## src/rtl/cpu_seq_ctrl_if.sv

```systemverilog
// Sequencer <-> datapath/memory control bundle.
// The master modport is the sequencer side; the slave modport is the datapath/memory side.
interface cpu_seq_ctrl_if;
  logic       run;
  logic [3:0] opcode;
  logic       zero;
  logic       mem_ack;
  logic       ir_load;
  logic       pc_inc;
  logic       pc_branch;
  logic [2:0] alu_ctrl;
  logic       alusrc;
  logic       radr2_sel;
  logic       memtoreg;
  logic       reg_write;
  logic       mem_req;
  logic       mem_we;
  logic       busy;
  logic       halted;

  modport master (
    input  run, opcode, zero, mem_ack,
    output ir_load, pc_inc, pc_branch, alu_ctrl, alusrc, radr2_sel, memtoreg,
           reg_write, mem_req, mem_we, busy, halted
  );

  modport slave (
    output run, opcode, zero, mem_ack,
    input  ir_load, pc_inc, pc_branch, alu_ctrl, alusrc, radr2_sel, memtoreg,
           reg_write, mem_req, mem_we, busy, halted
  );
endinterface

```

## src/rtl/cpu_seq_ctrl.sv

```systemverilog
// Multi-cycle FETCH/DECODE/EXEC/MEM/WB sequencer for the 16-bit CPU datapath.
// Define SEQ_PERF_EN to add the saturating instret/stall_cnt performance counters.
module cpu_seq_ctrl #(
  parameter int unsigned CNT_W   = 16,
  parameter logic [3:0]  HALT_OP = 4'hF
) (
  input  logic           clk,
  input  logic           rst,
  cpu_seq_ctrl_if.master bus
`ifdef SEQ_PERF_EN
  ,
  output logic [CNT_W-1:0] instret,
  output logic [CNT_W-1:0] stall_cnt
`endif
);

  if (CNT_W == 0) begin : g_bad_cnt_w
    $error("CNT_W must be nonzero");
  end

  typedef enum logic [2:0] {StIdle, StFetch, StDecode, StExec, StMem, StWb, StHalted} state_e;
  typedef enum logic [2:0] {KindAlu, KindLw, KindSw, KindBeq, KindNop} kind_e;

  state_e     state_q, state_d;
  kind_e      kind_q, kind_dec;
  logic [2:0] alu_ctrl_q, alu_dec;
  logic       alusrc_q, alusrc_dec;
  logic       radr2_sel_q, radr2_dec;
  logic       memtoreg_q, memtoreg_dec;
  logic       mem_we_q, mem_we_dec;
  logic       ctrl_load, retire;
  logic       ir_load, pc_inc, pc_branch, reg_write, mem_req, halted;

  always_comb begin
    kind_dec     = KindNop;
    alu_dec      = 3'b000;
    alusrc_dec   = 1'b0;
    radr2_dec    = 1'b0;
    memtoreg_dec = 1'b0;
    mem_we_dec   = 1'b0;
    if (!bus.opcode[3]) begin
      kind_dec = KindAlu;
      alu_dec  = bus.opcode[2:0];
    end else begin
      case (bus.opcode[2:0])
        3'd0: begin
          kind_dec   = KindAlu;
          alusrc_dec = 1'b1;
        end
        3'd1: begin
          kind_dec     = KindLw;
          alusrc_dec   = 1'b1;
          memtoreg_dec = 1'b1;
        end
        3'd2: begin
          kind_dec   = KindSw;
          alusrc_dec = 1'b1;
          radr2_dec  = 1'b1;
          mem_we_dec = 1'b1;
        end
        3'd3: begin
          kind_dec  = KindBeq;
          alu_dec   = 3'b001;
          radr2_dec = 1'b1;
        end
        default: kind_dec = KindNop;
      endcase
    end
  end

  always_comb begin
    state_d   = state_q;
    ctrl_load = 1'b0;
    retire    = 1'b0;
    ir_load   = 1'b0;
    pc_inc    = 1'b0;
    pc_branch = 1'b0;
    reg_write = 1'b0;
    mem_req   = 1'b0;
    halted    = 1'b0;
    case (state_q)
      StIdle: if (bus.run) state_d = StFetch;
      StFetch: begin
        ir_load = 1'b1;
        state_d = StDecode;
      end
      StDecode: begin
        if (bus.opcode == HALT_OP) begin
          state_d = StHalted;
        end else begin
          ctrl_load = 1'b1;
          state_d   = StExec;
        end
      end
      StExec: begin
        case (kind_q)
          KindAlu:        state_d = StWb;
          KindLw, KindSw: state_d = StMem;
          KindBeq: begin
            pc_branch = bus.zero;
            pc_inc    = ~bus.zero;
            retire    = 1'b1;
          end
          default: begin
            pc_inc = 1'b1;
            retire = 1'b1;
          end
        endcase
      end
      StMem: begin
        mem_req = 1'b1;
        if (bus.mem_ack) begin
          if (kind_q == KindSw) begin
            pc_inc = 1'b1;
            retire = 1'b1;
          end else begin
            state_d = StWb;
          end
        end
      end
      StWb: begin
        reg_write = 1'b1;
        pc_inc    = 1'b1;
        retire    = 1'b1;
      end
      StHalted: halted = 1'b1;
      default:  state_d = StIdle;
    endcase
    // run is only consulted at instruction boundaries, so dropping it never aborts
    if (retire) state_d = bus.run ? StFetch : StIdle;
  end

  always_ff @(posedge clk) begin
    if (rst) begin
      state_q     <= StIdle;
      kind_q      <= KindNop;
      alu_ctrl_q  <= 3'b000;
      alusrc_q    <= 1'b0;
      radr2_sel_q <= 1'b0;
      memtoreg_q  <= 1'b0;
      mem_we_q    <= 1'b0;
    end else begin
      state_q <= state_d;
      if (ctrl_load) begin
        kind_q      <= kind_dec;
        alu_ctrl_q  <= alu_dec;
        alusrc_q    <= alusrc_dec;
        radr2_sel_q <= radr2_dec;
        memtoreg_q  <= memtoreg_dec;
        mem_we_q    <= mem_we_dec;
      end
    end
  end

  assign bus.ir_load   = ir_load;
  assign bus.pc_inc    = pc_inc;
  assign bus.pc_branch = pc_branch;
  assign bus.reg_write = reg_write;
  assign bus.mem_req   = mem_req;
  assign bus.halted    = halted;
  assign bus.busy      = (state_q != StIdle) && (state_q != StHalted);
  assign bus.alu_ctrl  = alu_ctrl_q;
  assign bus.alusrc    = alusrc_q;
  assign bus.radr2_sel = radr2_sel_q;
  assign bus.memtoreg  = memtoreg_q;
  assign bus.mem_we    = mem_we_q;

`ifdef SEQ_PERF_EN
  localparam logic [CNT_W-1:0] CntOne = CNT_W'(1);

  logic [CNT_W-1:0] instret_q, stall_q;

  always_ff @(posedge clk) begin
    if (rst) begin
      instret_q <= '0;
      stall_q   <= '0;
    end else begin
      if (retire && (instret_q != '1)) instret_q <= instret_q + CntOne;
      if ((state_q == StMem) && !bus.mem_ack && (stall_q != '1)) stall_q <= stall_q + CntOne;
    end
  end

  assign instret   = instret_q;
  assign stall_cnt = stall_q;
`endif

endmodule
```

## src/flat_wrapper.sv

```systemverilog
// flat-port wrapper written by rule: the top's interface ports become plain ports
module cpu_seq_ctrl_flat 
#(
  parameter int unsigned CNT_W   = 16,
  parameter logic [3:0]  HALT_OP = 4'hF
)
  (clk, rst, bus_run, bus_opcode, bus_zero, bus_mem_ack, bus_ir_load, bus_pc_inc, bus_pc_branch, bus_alu_ctrl, bus_alusrc, bus_radr2_sel, bus_memtoreg, bus_reg_write, bus_mem_req, bus_mem_we, bus_busy, bus_halted);
  cpu_seq_ctrl_if bus_i ();
  input  logic clk;
  input  logic rst;
  input wire logic [$bits(bus_i.run)-1:0] bus_run;
  input wire logic [$bits(bus_i.opcode)-1:0] bus_opcode;
  input wire logic [$bits(bus_i.zero)-1:0] bus_zero;
  input wire logic [$bits(bus_i.mem_ack)-1:0] bus_mem_ack;
  output wire logic [$bits(bus_i.ir_load)-1:0] bus_ir_load;
  output wire logic [$bits(bus_i.pc_inc)-1:0] bus_pc_inc;
  output wire logic [$bits(bus_i.pc_branch)-1:0] bus_pc_branch;
  output wire logic [$bits(bus_i.alu_ctrl)-1:0] bus_alu_ctrl;
  output wire logic [$bits(bus_i.alusrc)-1:0] bus_alusrc;
  output wire logic [$bits(bus_i.radr2_sel)-1:0] bus_radr2_sel;
  output wire logic [$bits(bus_i.memtoreg)-1:0] bus_memtoreg;
  output wire logic [$bits(bus_i.reg_write)-1:0] bus_reg_write;
  output wire logic [$bits(bus_i.mem_req)-1:0] bus_mem_req;
  output wire logic [$bits(bus_i.mem_we)-1:0] bus_mem_we;
  output wire logic [$bits(bus_i.busy)-1:0] bus_busy;
  output wire logic [$bits(bus_i.halted)-1:0] bus_halted;
  assign bus_i.run = bus_run;
  assign bus_i.opcode = bus_opcode;
  assign bus_i.zero = bus_zero;
  assign bus_i.mem_ack = bus_mem_ack;
  assign bus_ir_load = bus_i.ir_load;
  assign bus_pc_inc = bus_i.pc_inc;
  assign bus_pc_branch = bus_i.pc_branch;
  assign bus_alu_ctrl = bus_i.alu_ctrl;
  assign bus_alusrc = bus_i.alusrc;
  assign bus_radr2_sel = bus_i.radr2_sel;
  assign bus_memtoreg = bus_i.memtoreg;
  assign bus_reg_write = bus_i.reg_write;
  assign bus_mem_req = bus_i.mem_req;
  assign bus_mem_we = bus_i.mem_we;
  assign bus_busy = bus_i.busy;
  assign bus_halted = bus_i.halted;
  cpu_seq_ctrl #(.CNT_W(CNT_W), .HALT_OP(HALT_OP)) u_core (.clk(clk), .rst(rst), .bus(bus_i));
endmodule
```

## config.mk

```make
export PLATFORM = asap7
export DESIGN_NAME = cpu_seq_ctrl_flat
export DESIGN_NICKNAME = d
export VERILOG_FILES = /design/src/rtl/cpu_seq_ctrl_if.sv /design/src/rtl/cpu_seq_ctrl.sv /design/src/flat_wrapper.sv
export SDC_FILE = /design/constraint.sdc
export NUM_CORES = 1
export LEC_CHECK = 0
export BUFFER_PORTS_ARGS = -buffer_cell BUFx4_ASAP7_75t_R
export CELL_PAD_IN_SITES_DETAIL_PLACEMENT = 1
export CELL_PAD_IN_SITES_GLOBAL_PLACEMENT = 2
export CORE_ASPECT_RATIO = 1.75
export CORE_MARGIN = 2
export CORE_UTILIZATION = 34
export CORNER = BC
export DETAILED_ROUTE_END_ITERATION = 12
export PLACE_DENSITY_LB_ADDON = 0.1
export SLEW_MARGIN = 0
export SYNTH_ARGS = -nofsm -noshare
export SYNTH_HDL_FRONTEND = slang
export SYNTH_SLANG_ARGS = --single-unit
```

## constraint.sdc

```tcl
# times in ps, capacitances in fF
create_clock -name clk -period 300 [get_ports clk]
set_input_delay 30 -clock clk [delete_from_list [all_inputs] [get_ports clk]]
set_output_delay 30 -clock clk [all_outputs]
set_load 5 [all_outputs]
```

==> impl_metrics.yaml, run 1 <==
route:
  wl_um: 269
  viasPerCell: 5.250
  drt-wirelength-per-cell_um: 1.601
  drc_errors: 0
  drt_iter0_drc: 6
  first_pass_iters: 2
  route.vias.total: 882
  ant_nets: 0
timing:
  finalSetupTns_ps: 0
  rsz0062_at_grt: "no"
  maxSlewViolCount: 0
  setup_viol: 0
  max_freq_mhz: 4586
  worst_slack_ps: 81.96
  finalHoldViolCount: 0
  skew_ps: 1.907
  maxSlewHeadroom_pct: 76.85
  period_share_pct: 72.68
  worst_slew_pin_slew_ps: 74.07
  period_minus_slack_ps: 218.0
logic_synthesis:
  synth_ff_type: "DFFHQNx1"
  ys_types: 27
  syn_nets: 101
  synthArstFlopShare_pct: 0
  ys_seq_elements: 12
  ys_top_cells_by_area: "DFFHQNx1 (31%), OA21x2 (7.3%), AND3x1 (7.1%), AND2x2 (6.3%), INVx1 (6.3%)"
  netlist.area_leader.share_pct: 31.45
  syn_area_per_cell_um2: 0.1209
  yosysTopAreaCell: "DFFHQNx1"
  seq_area_frac_synth_pct: 31.45
  synth_cells: 92
  yosysWarnings: 1
  synthesis.area_um2: 11.13
setup_path:
  critPathMaxStageDelay_ps: 66
  cp-end-kind: "output port"
  crit_fanout: 10
  cp_num_cells: 4
  slowest_stage: "DFFHQNx1"
  crit_family: "flip-flops"
  required_ps: 270
  crit_buf_inv: 2
  startpoint_type: "flip-flop"
  path_class: "flip-flop to output port"
  r2r_cells: 4
  cp_data_arrival_time_ps: 188
  crit_chain: "INVx5 > AND4x1 > AO221x1 > BUFx4"
die:
  die_h_um: 11.57
  core-area_um2: 31.10
  io_pins: 23
  initial_core_util_pct: 35.77
  num_rows: 27
  dieArea_um2: 96.26
  die_x_um: 8.323
placed_design:
  port_buffers: 22
  pre_cts_ws_ps: 117.3
  placed_cells: 164
  place_congestion: 0.5144
  post-dp-hpwl_um: 229.5
clock_tree:
  clockBufferDepth: 2
  postCtsSetupBuffers: 0
  cts_tree: "done"
  h-tree-depth: 1
  clkSinkCount: 12
  clock_latency_ps: 31
  path_clk_slew_ps: 17
  cts_made_buffers: 3
  root_buffer: "BUFx2"
  postCtsHoldBufs: 0
  cts_resized: 0
grt:
  grt_max_degree: 12
  grt.overflow.total: 0
  grt_pass1_vias: 933
  grtUsageTotal_pct: 3.491
  grt_pass1_wl_um: 424
worst_hold_path:
  whs_path_depth: 2
  min_path_type: "primary input to flip-flop"
pwr:
  clockPowerShare_pct: 21.4
  fin_total_pwr_mw: 0.1997
  power_density_nw_per_um2: 13490
  p_switching_mw: 0.07191
  p_seq_share_pct: 40.7
  ir_drop_uv: 2919
  internal-power_mw: 0.1277
  power_frac_comb_pct: 37.9
  leakage_nw: 8.987
  swShare_pct: 36.02
cells_and_area:
  layout.nets: 124
  final_cells: 168
  filler_cell_count: 226
  synthToLayoutAreaGrowth_pct: 33.02
  post-route-util_pct: 47.59
  final_layout_size_suffix_gt1_share_pct: 46.49
  insertedDiodeCount: 0
job:
  max_cap_violations: 0
run_status:
  outcome: "finished, final reports clean"
through the flow:
stage	area [um^2]	hold slack, ps
after floorplan	11.12	26.68
after global placement	14.46	40.99
after detailed placement	14.46	39.37
after CTS	14.80	11.02
after global routing	14.80	11.28
final	14.80	11.20
cells in the final DEF, fill, tap and decap left out, types with 3 or more instances in the layout:
cell / netlist / layout
AND4x1: 4 / 4
NAND2x1: 4 / 4
BUFx4: 0 / 22
BUFx2: 1 / 3
AO21x1: 5 / 5
AND2x2: 8 / 8
INVx1: 16 / 16
DFFHQNx1: 12 / 12
OA211x2: 3 / 3
AND3x1: 9 / 9
OA21x2: 8 / 8
registers in the layout, indices dropped and copies added, names as in the netlist:
register / flops
u_core.bus.alusrc: 1
u_core.bus.mem_we: 1
u_core.bus.alu_ctrl: 3
u_core.state_q: 3
u_core.bus.memtoreg: 1
u_core.kind_q: 3
cell families after synthesis:
family	after synthesis	share of synthesized area, %
AND/OR/NAND/NOR	33	29.23
AO/OA/AOI/OAI	25	27.26
buffers and inverters	22	12.06
flip-flops	12	31.45
layout make-up:
| type | count | area (um^2) | area share (%) |
|---|---|---|---|
| Clock buffer | 4 | 0.3353 | 2.266 |
| Inverter | 18 | 0.8602 | 5.813 |
| Multi-Input combinational cell | 58 | 6.284 | 42.46 |
| Sequential cell | 12 | 3.499 | 23.65 |
| Tap cell | 54 | 1.575 | 10.64 |
| Timing Repair Buffer | 22 | 2.245 | 15.17 |
synth_stat cells (all sizes together) (2+ instances only):
cell type and count:
AND3 9, AND5 2, DFFHQN 12, NAND2 4, AND4 5, INV 18
OR4 2, AO21 5, BUF 4, OA21 8, OA211 3, AOI221 2
AO32 2, OR2 2, AND2 8, OAI21 2
final timing paths:
path | endpoint | slack (ps) | from
max reg2reg | u_core.bus.memtoreg | 122 | u_core.state_q[1]
max | bus_pc_inc | 82 | u_core.state_q[1]
min reg2reg | u_core.bus.alu_ctrl[0] | 39 | u_core.bus.alu_ctrl[0]
min | u_core.bus.alu_ctrl[0] | 11 | rst
power by group through the flow:
stage          sequential [mW]  clock (mW)  combinational [mW]
6_report                0.0813      0.0428              0.0756
5_1_grt                 0.0818      0.0450              0.0794
4_1_cts                 0.0813      0.0432              0.0767
3_5_place_dp            0.0836           0              0.0765
3_3_place_gp            0.0836           0              0.0761
2_1_floorplan           0.0785           0              0.0640
routing by layer:
layer  vias to the layer above  part of all wire (%)  track usage, %  wire [um]
M1                         367                     -               -          -
M7                           -                     0               0          0
M4                          16                   7.4           1.678         20
M3                          30                    56           8.307        151
M5                           0                   4.8           1.711         13
M6                           0                     0               0          0
M2                         469                    31           5.034         83
Power figures use the tool's default switching activity.
==> inputs of run 2 (changes only) <==
--- a/config.mk
+++ b/config.mk
@@ -5,12 +5,13 @@
 export SDC_FILE = /design/constraint.sdc
 export NUM_CORES = 1
 export LEC_CHECK = 0
+export ABC_AREA = 1
 export BUFFER_PORTS_ARGS = -buffer_cell BUFx4_ASAP7_75t_R
 export CELL_PAD_IN_SITES_DETAIL_PLACEMENT = 1
 export CELL_PAD_IN_SITES_GLOBAL_PLACEMENT = 2
 export CORE_ASPECT_RATIO = 1.75
 export CORE_MARGIN = 2
-export CORE_UTILIZATION = 34
+export CORE_UTILIZATION = 30
 export CORNER = BC
 export DETAILED_ROUTE_END_ITERATION = 12
 export PLACE_DENSITY_LB_ADDON = 0.1
==> constraint.sdc (replaced) <==
# times in ps, capacitances in fF
create_clock -name clk -period 190 [get_ports clk]
set_input_delay 19 -clock clk [delete_from_list [all_inputs] [get_ports clk]]
set_output_delay 19 -clock clk [all_outputs]
set_load 5 [all_outputs]
==> run 2 against run 1 <==
  * Setup slack worse by 78 ps
  * Design area grew 33%
  * Clock power up 22%
  * Sequential cell count unchanged
  * Cell count increased by 31%
  * Clock-buffer cell count is 1 lower
  * Total power increased to 3.1 times the previous value
  * Combinational power rose to 5.3 times the previous value
  * Via count grew 13%
  * Sequential share of layout area down 5.7 points
  * Die area is 22% higher
  * Critical endpoint is now bus_pc_branch
==> impl_metrics.yaml, run 2 <==
placed_design:
  placed_cells: 203
  post-dp-hpwl_um: 274.4
  place_area_um2: 17.50
  port_buffers: 22
  pre_cts_ws_ps: 15.47
  place_congestion: 0.4938
clock_tree:
  cts_tree: "done"
  h-tree-depth: 1
  root_buffer: "BUFx2"
  cts_made_buffers: 3
  clkSinkCount: 12
  clock_latency_ps: 30
  path_clk_slew_ps: 16
  postCtsHoldBufs: 0
  clockBufferDepth: 2
setup_path:
  crit_chain: "INVx3 > NAND3x2 > INVx2 > AND5x2 > BUFx6f"
  r2r_start: "u_core.state_q[0]"
  crit_family: "flip-flops"
  cp_data_arrival_time_ps: 167
  rr_endpoint: "u_core.state_q[2]"
  cp-end-kind: "output port"
  r2r_cells: 9
  cp_num_cells: 5
  crit_buf_inv: 3
  cp-endpoint: "bus_pc_branch"
  required_ps: 171
  startpoint_type: "flip-flop"
  ff2ff_setup_slack_ps: 21
  startpoint: "u_core.state_q[0]"
  slowest_stage: "DFFHQNx2"
  critPathMaxStageDelay_ps: 57
  path_class: "flip-flop to output port"
  crit_fanout: 5
grt:
  grt_pass1_wl_um: 510
  grt_max_degree: 11
  grt.overflow.total: 0
  grt_pass1_vias: 1119
  grtUsageTotal_pct: 3.501
cells_and_area:
  final_layout_size_suffix_gt1_share_pct: 44.87
  multi_input_area_um2: 8.792
  fin_area_um2: 19.71
  filler_cell_count: 319
  layout_common_cells: "INVx1 (19), BUFx4 (19), NAND2x1 (15), BUFx3 (15), NOR2x1 (12)"
  final_cells: 220
  register_area_um2: 3.543
  insertedDiodeCount: 0
  synthToLayoutAreaGrowth_pct: 45.06
  layout.nets: 167
logic_synthesis:
  synthArstFlopShare_pct: 0
  seq_area_frac_synth_pct: 25.75
  synth_simple_gate_area_share_pct: 40.24
  ys_seq_elements: 12
  yosys.cell_count.top_type: "INVx1"
  ys_top_cells_by_area: "DFFHQNx1 (26%), NAND2x1 (9.7%), NOR2x1 (9.0%), AOI21x1 (7.7%), INVx1 (6.4%)"
  syn_area_per_cell_um2: 0.1152
  netlist.area_leader.share_pct: 25.75
  synth_adder_area_share_pct: 0
  synth_xor_area_share_pct: 0
  synth_cells: 118
  synth_compound_area_share_pct: 21.24
  yosysWarnings: 1
  ys_types: 25
  yosysTopAreaCell: "DFFHQNx1"
  synth_ff_type: "DFFHQNx1"
  synthesis.area_um2: 13.59
  synth_common_cells: "INVx1 (20), NAND2x1 (15), NOR2x1 (14)"
  syn_nets: 127
  synth_comb_area_leader: "simple AND/OR/NAND/NOR gates"
pwr:
  ir_drop_uv: 8752
  power_density_nw_per_um2: 31060
  clockPowerShare_pct: 8.5
  fin_total_pwr_mw: 0.6122
  internal-power_mw: 0.3371
  swShare_pct: 44.93
  p_switching_mw: 0.2751
  leakage_nw: 13.23
  power_frac_comb_pct: 65.3
  p_seq_share_pct: 26.2
timing:
  maxSlewHeadroom_pct: 87.92
  skew_ps: 1.522
  worst_slack_ps: 4.387
  max_freq_mhz: 5388
  rsz0062_at_grt: "yes"
  finalHoldViolCount: 0
  period_minus_slack_ps: 185.6
  worst_slew_pin_slew_ps: 38.67
  maxSlewViolCount: 0
  holdWs_ps: 6.092
  period_share_pct: 97.69
  setup_viol: 0
job:
  max_cap_violations: 0
run_status:
  outcome: "finished, final reports clean"
route:
  drc_errors: 0
  ant_nets: 0
  drt-wirelength-per-cell_um: 1.459
  first_pass_iters: 3
  viasPerCell: 4.532
  drt_iter0_drc: 11
  route.vias.total: 997
  wl_um: 321
die:
  core-area_um2: 43.39
  io_pins: 23
  initial_core_util_pct: 31.32
  die_h_um: 12.90
  dieArea_um2: 117.2
  num_rows: 32
  die_x_um: 9.087
worst_hold_path:
  whs_path_depth: 2
  min_path_type: "primary input to flip-flop"
## run 2: cell types whose count changed after synthesis, sizes merged, moves of 3 or more
cell	before	now
OA21	8	4
AOI21	0	9
OA211	3	0
NAND3	0	4
AND2	8	5
NAND2	4	17
INV	18	24
AND3	9	6
AND4	5	0
NOR2	1	14
## run 2: final cells by class
type / count / area share (%)
multi-input cells: 77 / 44.60
clock buffers: 3 / 1.109
inverters: 24 / 6.065
flip-flops and latches: 12 / 17.97
well taps: 64 / 9.467
repair buffers: 40 / 20.78
## run 2: worst min path at each step
stage / from / to / slack, ps
final: rst / u_core.bus.alusrc / 6
after global routing: rst / u_core.bus.alusrc / 5
after CTS: rst / u_core.bus.mem_we / 6
after detailed placement: rst / u_core.bus.alusrc / 40
after global placement: rst / u_core.bus.mem_we / 40
after floorplan: bus_opcode[3] / u_core.kind_q[0] / 25
## run 2: what timing repair did
action | 4_1_cts | 5_1_grt
endpoints found under the setup margin | 4 | 3
pin swaps | 0 | 2
resized for setup | 3 | 15
setup buffers | 6 | 8
## run 2: cells by family (layout without fill, tap and decap cells)
| logic type | Yosys count | in the layout |
|---|---|---|
| AND/OR/NAND/NOR | 51 | 51 |
| buffers and inverters | 29 | 67 |
| AO/OA/AOI/OAI | 26 | 26 |
| flip-flops | 12 | 12 |
## run 2: per-stage QoR
stage	util [%]	setup TNS (ps)
final	45.43	0
after global routing	45.43	-2.500
after CTS	42.14	-0.1920
after detailed placement	40.32	0
after global placement	40.32	0
after floorplan	-	0
## run 2: per-layer routing
metal	up-vias	track usage [%]	part of all wire (%)	wire length [um]
M1	446	-	-	-
M2	507	5.440	30	95
M3	28	8.338	59	189
M4	16	1.396	6.5	21
M5	0	1.553	4.7	15
M6	0	0	0	0
M7	-	0	0	0
## run 2: power by group through the flow
stage                     clock network, mW  logic [mW]  registers [mW]
after global placement                    0       0.317           0.164
after global routing                 0.0570       0.419           0.162
final                                0.0523       0.400           0.160
after floorplan                           0       0.273           0.149
after CTS                            0.0531       0.348           0.158
after detailed placement                  0       0.317           0.165
==> inputs of run 3 (changes only) <==
==> constraint.sdc (replaced) <==
# times in ps, capacitances in fF
create_clock -name clk -period 150 [get_ports clk]
set_input_delay 15 -clock clk [delete_from_list [all_inputs] [get_ports clk]]
set_output_delay 15 -clock clk [all_outputs]
set_load 5 [all_outputs]
==> run 3 against run 2 <==
  * The flow now finishes with violations (setup timing)
  * Sequential power up 17%
  * Core utilization up 4.5 points
  * Via count up 5.1%
  * Critical endpoint is now bus_busy
  * Largest cell class unchanged
  * Largest power group unchanged
==> impl_metrics.yaml, run 3 (synthesis gave the netlist of run 2 again) <==
setup_path:
  crit_chain: "BUFx6f > NAND2x2 > NOR2x1 > BUFx3 > NOR2x1 > BUFx6f"
  critPathMaxStageDelay_ps: 52
  path_class: "flip-flop to output port"
  r2r_cells: 9
  required_ps: 135
  crit_buf_inv: 3
  crit_fanout: 4
  startpoint_type: "flip-flop"
  cp_data_arrival_time_ps: 161
  crit_family: "flip-flops"
  cp-end-kind: "output port"
  slowest_stage: "DFFHQNx2"
  cp_num_cells: 6
cells_and_area:
  layout_common_cells: "BUFx3 (21), INVx1 (19), BUFx4 (16), NAND2x1 (14), BUFx6f (13)"
  final_common_cell: "BUFx3"
  insertedDiodeCount: 0
  filler_cell_count: 317
  synthToLayoutAreaGrowth_pct: 59.33
  layout.nets: 179
  post-route-util_pct: 49.90
  final_layout_size_suffix_gt1_share_pct: 50.30
  final_cells: 233
route:
  ant_nets: 0
  drt_iter0_drc: 13
  drt-wirelength-per-cell_um: 1.399
  viasPerCell: 4.498
  top_layer: "M5"
  route.vias.total: 1048
  wl_um: 326
  wl_m3_um: 190
  wl_m4_um: 23
  first_pass_iters: 2
  drc_errors: 0
  wl_m2_um: 98
clock_tree:
  clkSinkCount: 12
  cts_made_buffers: 3
  root_buffer: "BUFx2"
  h-tree-depth: 1
  clockBufferDepth: 2
  clock_latency_ps: 31
  cts_tree: "done"
  path_clk_slew_ps: 18
worst_hold_path:
  whs_path_depth: 2
  min_path_type: "primary input to flip-flop"
die:
  core-area_um2: 43.39
  num_rows: 32
  dieArea_um2: 117.2
  initial_core_util_pct: 31.32
  die_x_um: 9.087
  io_pins: 23
  die_h_um: 12.90
timing:
  holdWs_ps: 0.2449
  max_freq_mhz: 5669
  setup_viol: 19
  rsz0062_at_grt: "yes"
  maxSlewHeadroom_pct: 88.13
  worst_slew_pin_slew_ps: 37.98
  finalHoldViolCount: 0
  maxSlewViolCount: 0
  period_share_pct: 117.6
  period_minus_slack_ps: 176.4
  worst_slack_ps: -26.40
  skew_ps: 2.781
placed_design:
  place_congestion: 0.5002
  port_buffers: 22
  pre_cts_ws_ps: -5.211
  placed_cells: 216
  post-dp-hpwl_um: 279.7
run_status:
  outcome: "finished, violations left"
  violations: "setup timing"
pwr:
  fin_total_pwr_mw: 0.9284
  leakage_nw: 15.69
  power_density_nw_per_um2: 42880
  ir_drop_uv: 15940
grt:
  grt_pass1_vias: 1165
  grtUsageTotal_pct: 3.700
  grt_max_degree: 11
  grt_pass1_wl_um: 554
  grt.overflow.total: 0
job:
  max_cap_violations: 0
[run 3: cell count changes in the layout (fill, tap and decap cells not counted), moves of 2 or more]
| cell | previous run | this run |
|---|---|---|
| BUFx4 | 19 | 16 |
| BUFx3 | 15 | 21 |
| AND3x4 | 1 | 3 |
| BUFx6f | 5 | 13 |
[run 3: repair_timing]
action | in CTS | in global routing
endpoints found under the setup margin | 9 | 19
hold buffers | 0 | 0
cloned | 0 | 0
resized for setup | 23 | 6
setup buffers | 12 | 1
pin swaps | 5 | 4
[run 3: worst paths after layout]
path / slack, ps / from / to
max: -26 / u_core.state_q[1] / bus_busy
min: 0.2 / rst / u_core.bus.alusrc
max reg2reg: -17 / u_core.state_q[0] / u_core.bus.alu_ctrl[0]
min reg2reg: 46 / u_core.bus.mem_we / u_core.bus.mem_we
[run 3: power breakdown]
group / internal, mW / leakage (nW) / switching (mW)
Combinational: 0.336 / 13.5 / 0.329
Clock: 0.0354 / 0.174 / 0.0405
Sequential: 0.165 / 2.00 / 0.0220
Total: 0.537 / 15.7 / 0.392
[run 3: cell type report]
class                           count  area, um^2  area share, %
Multi-Input combinational cell     77       9.142          42.22
Inverter                           24       1.225          5.657
Clock buffer                        4      0.2916          1.347
Timing Repair Buffer               52       5.599          25.86
Tap cell                           64       1.866          8.620
Sequential cell                    12       3.528          16.30
[run 3: metal layers]
metal	up-vias	GRT usage, %
M5	0	1.484
M7	-	0
M4	12	1.539
M6	0	0
M3	28	8.543
M1	470	-
M2	538	6.158
[run 3: per-stage QoR]
stage / TNS [ps] / instance area [um^2]
after floorplan: -38.95 / 13.73
after global placement: -11.64 / 19.01
after detailed placement: -14.86 / 19.01
after CTS: -247.4 / 21.26
after global routing: -375.3 / 21.65
final: -257.9 / 21.65
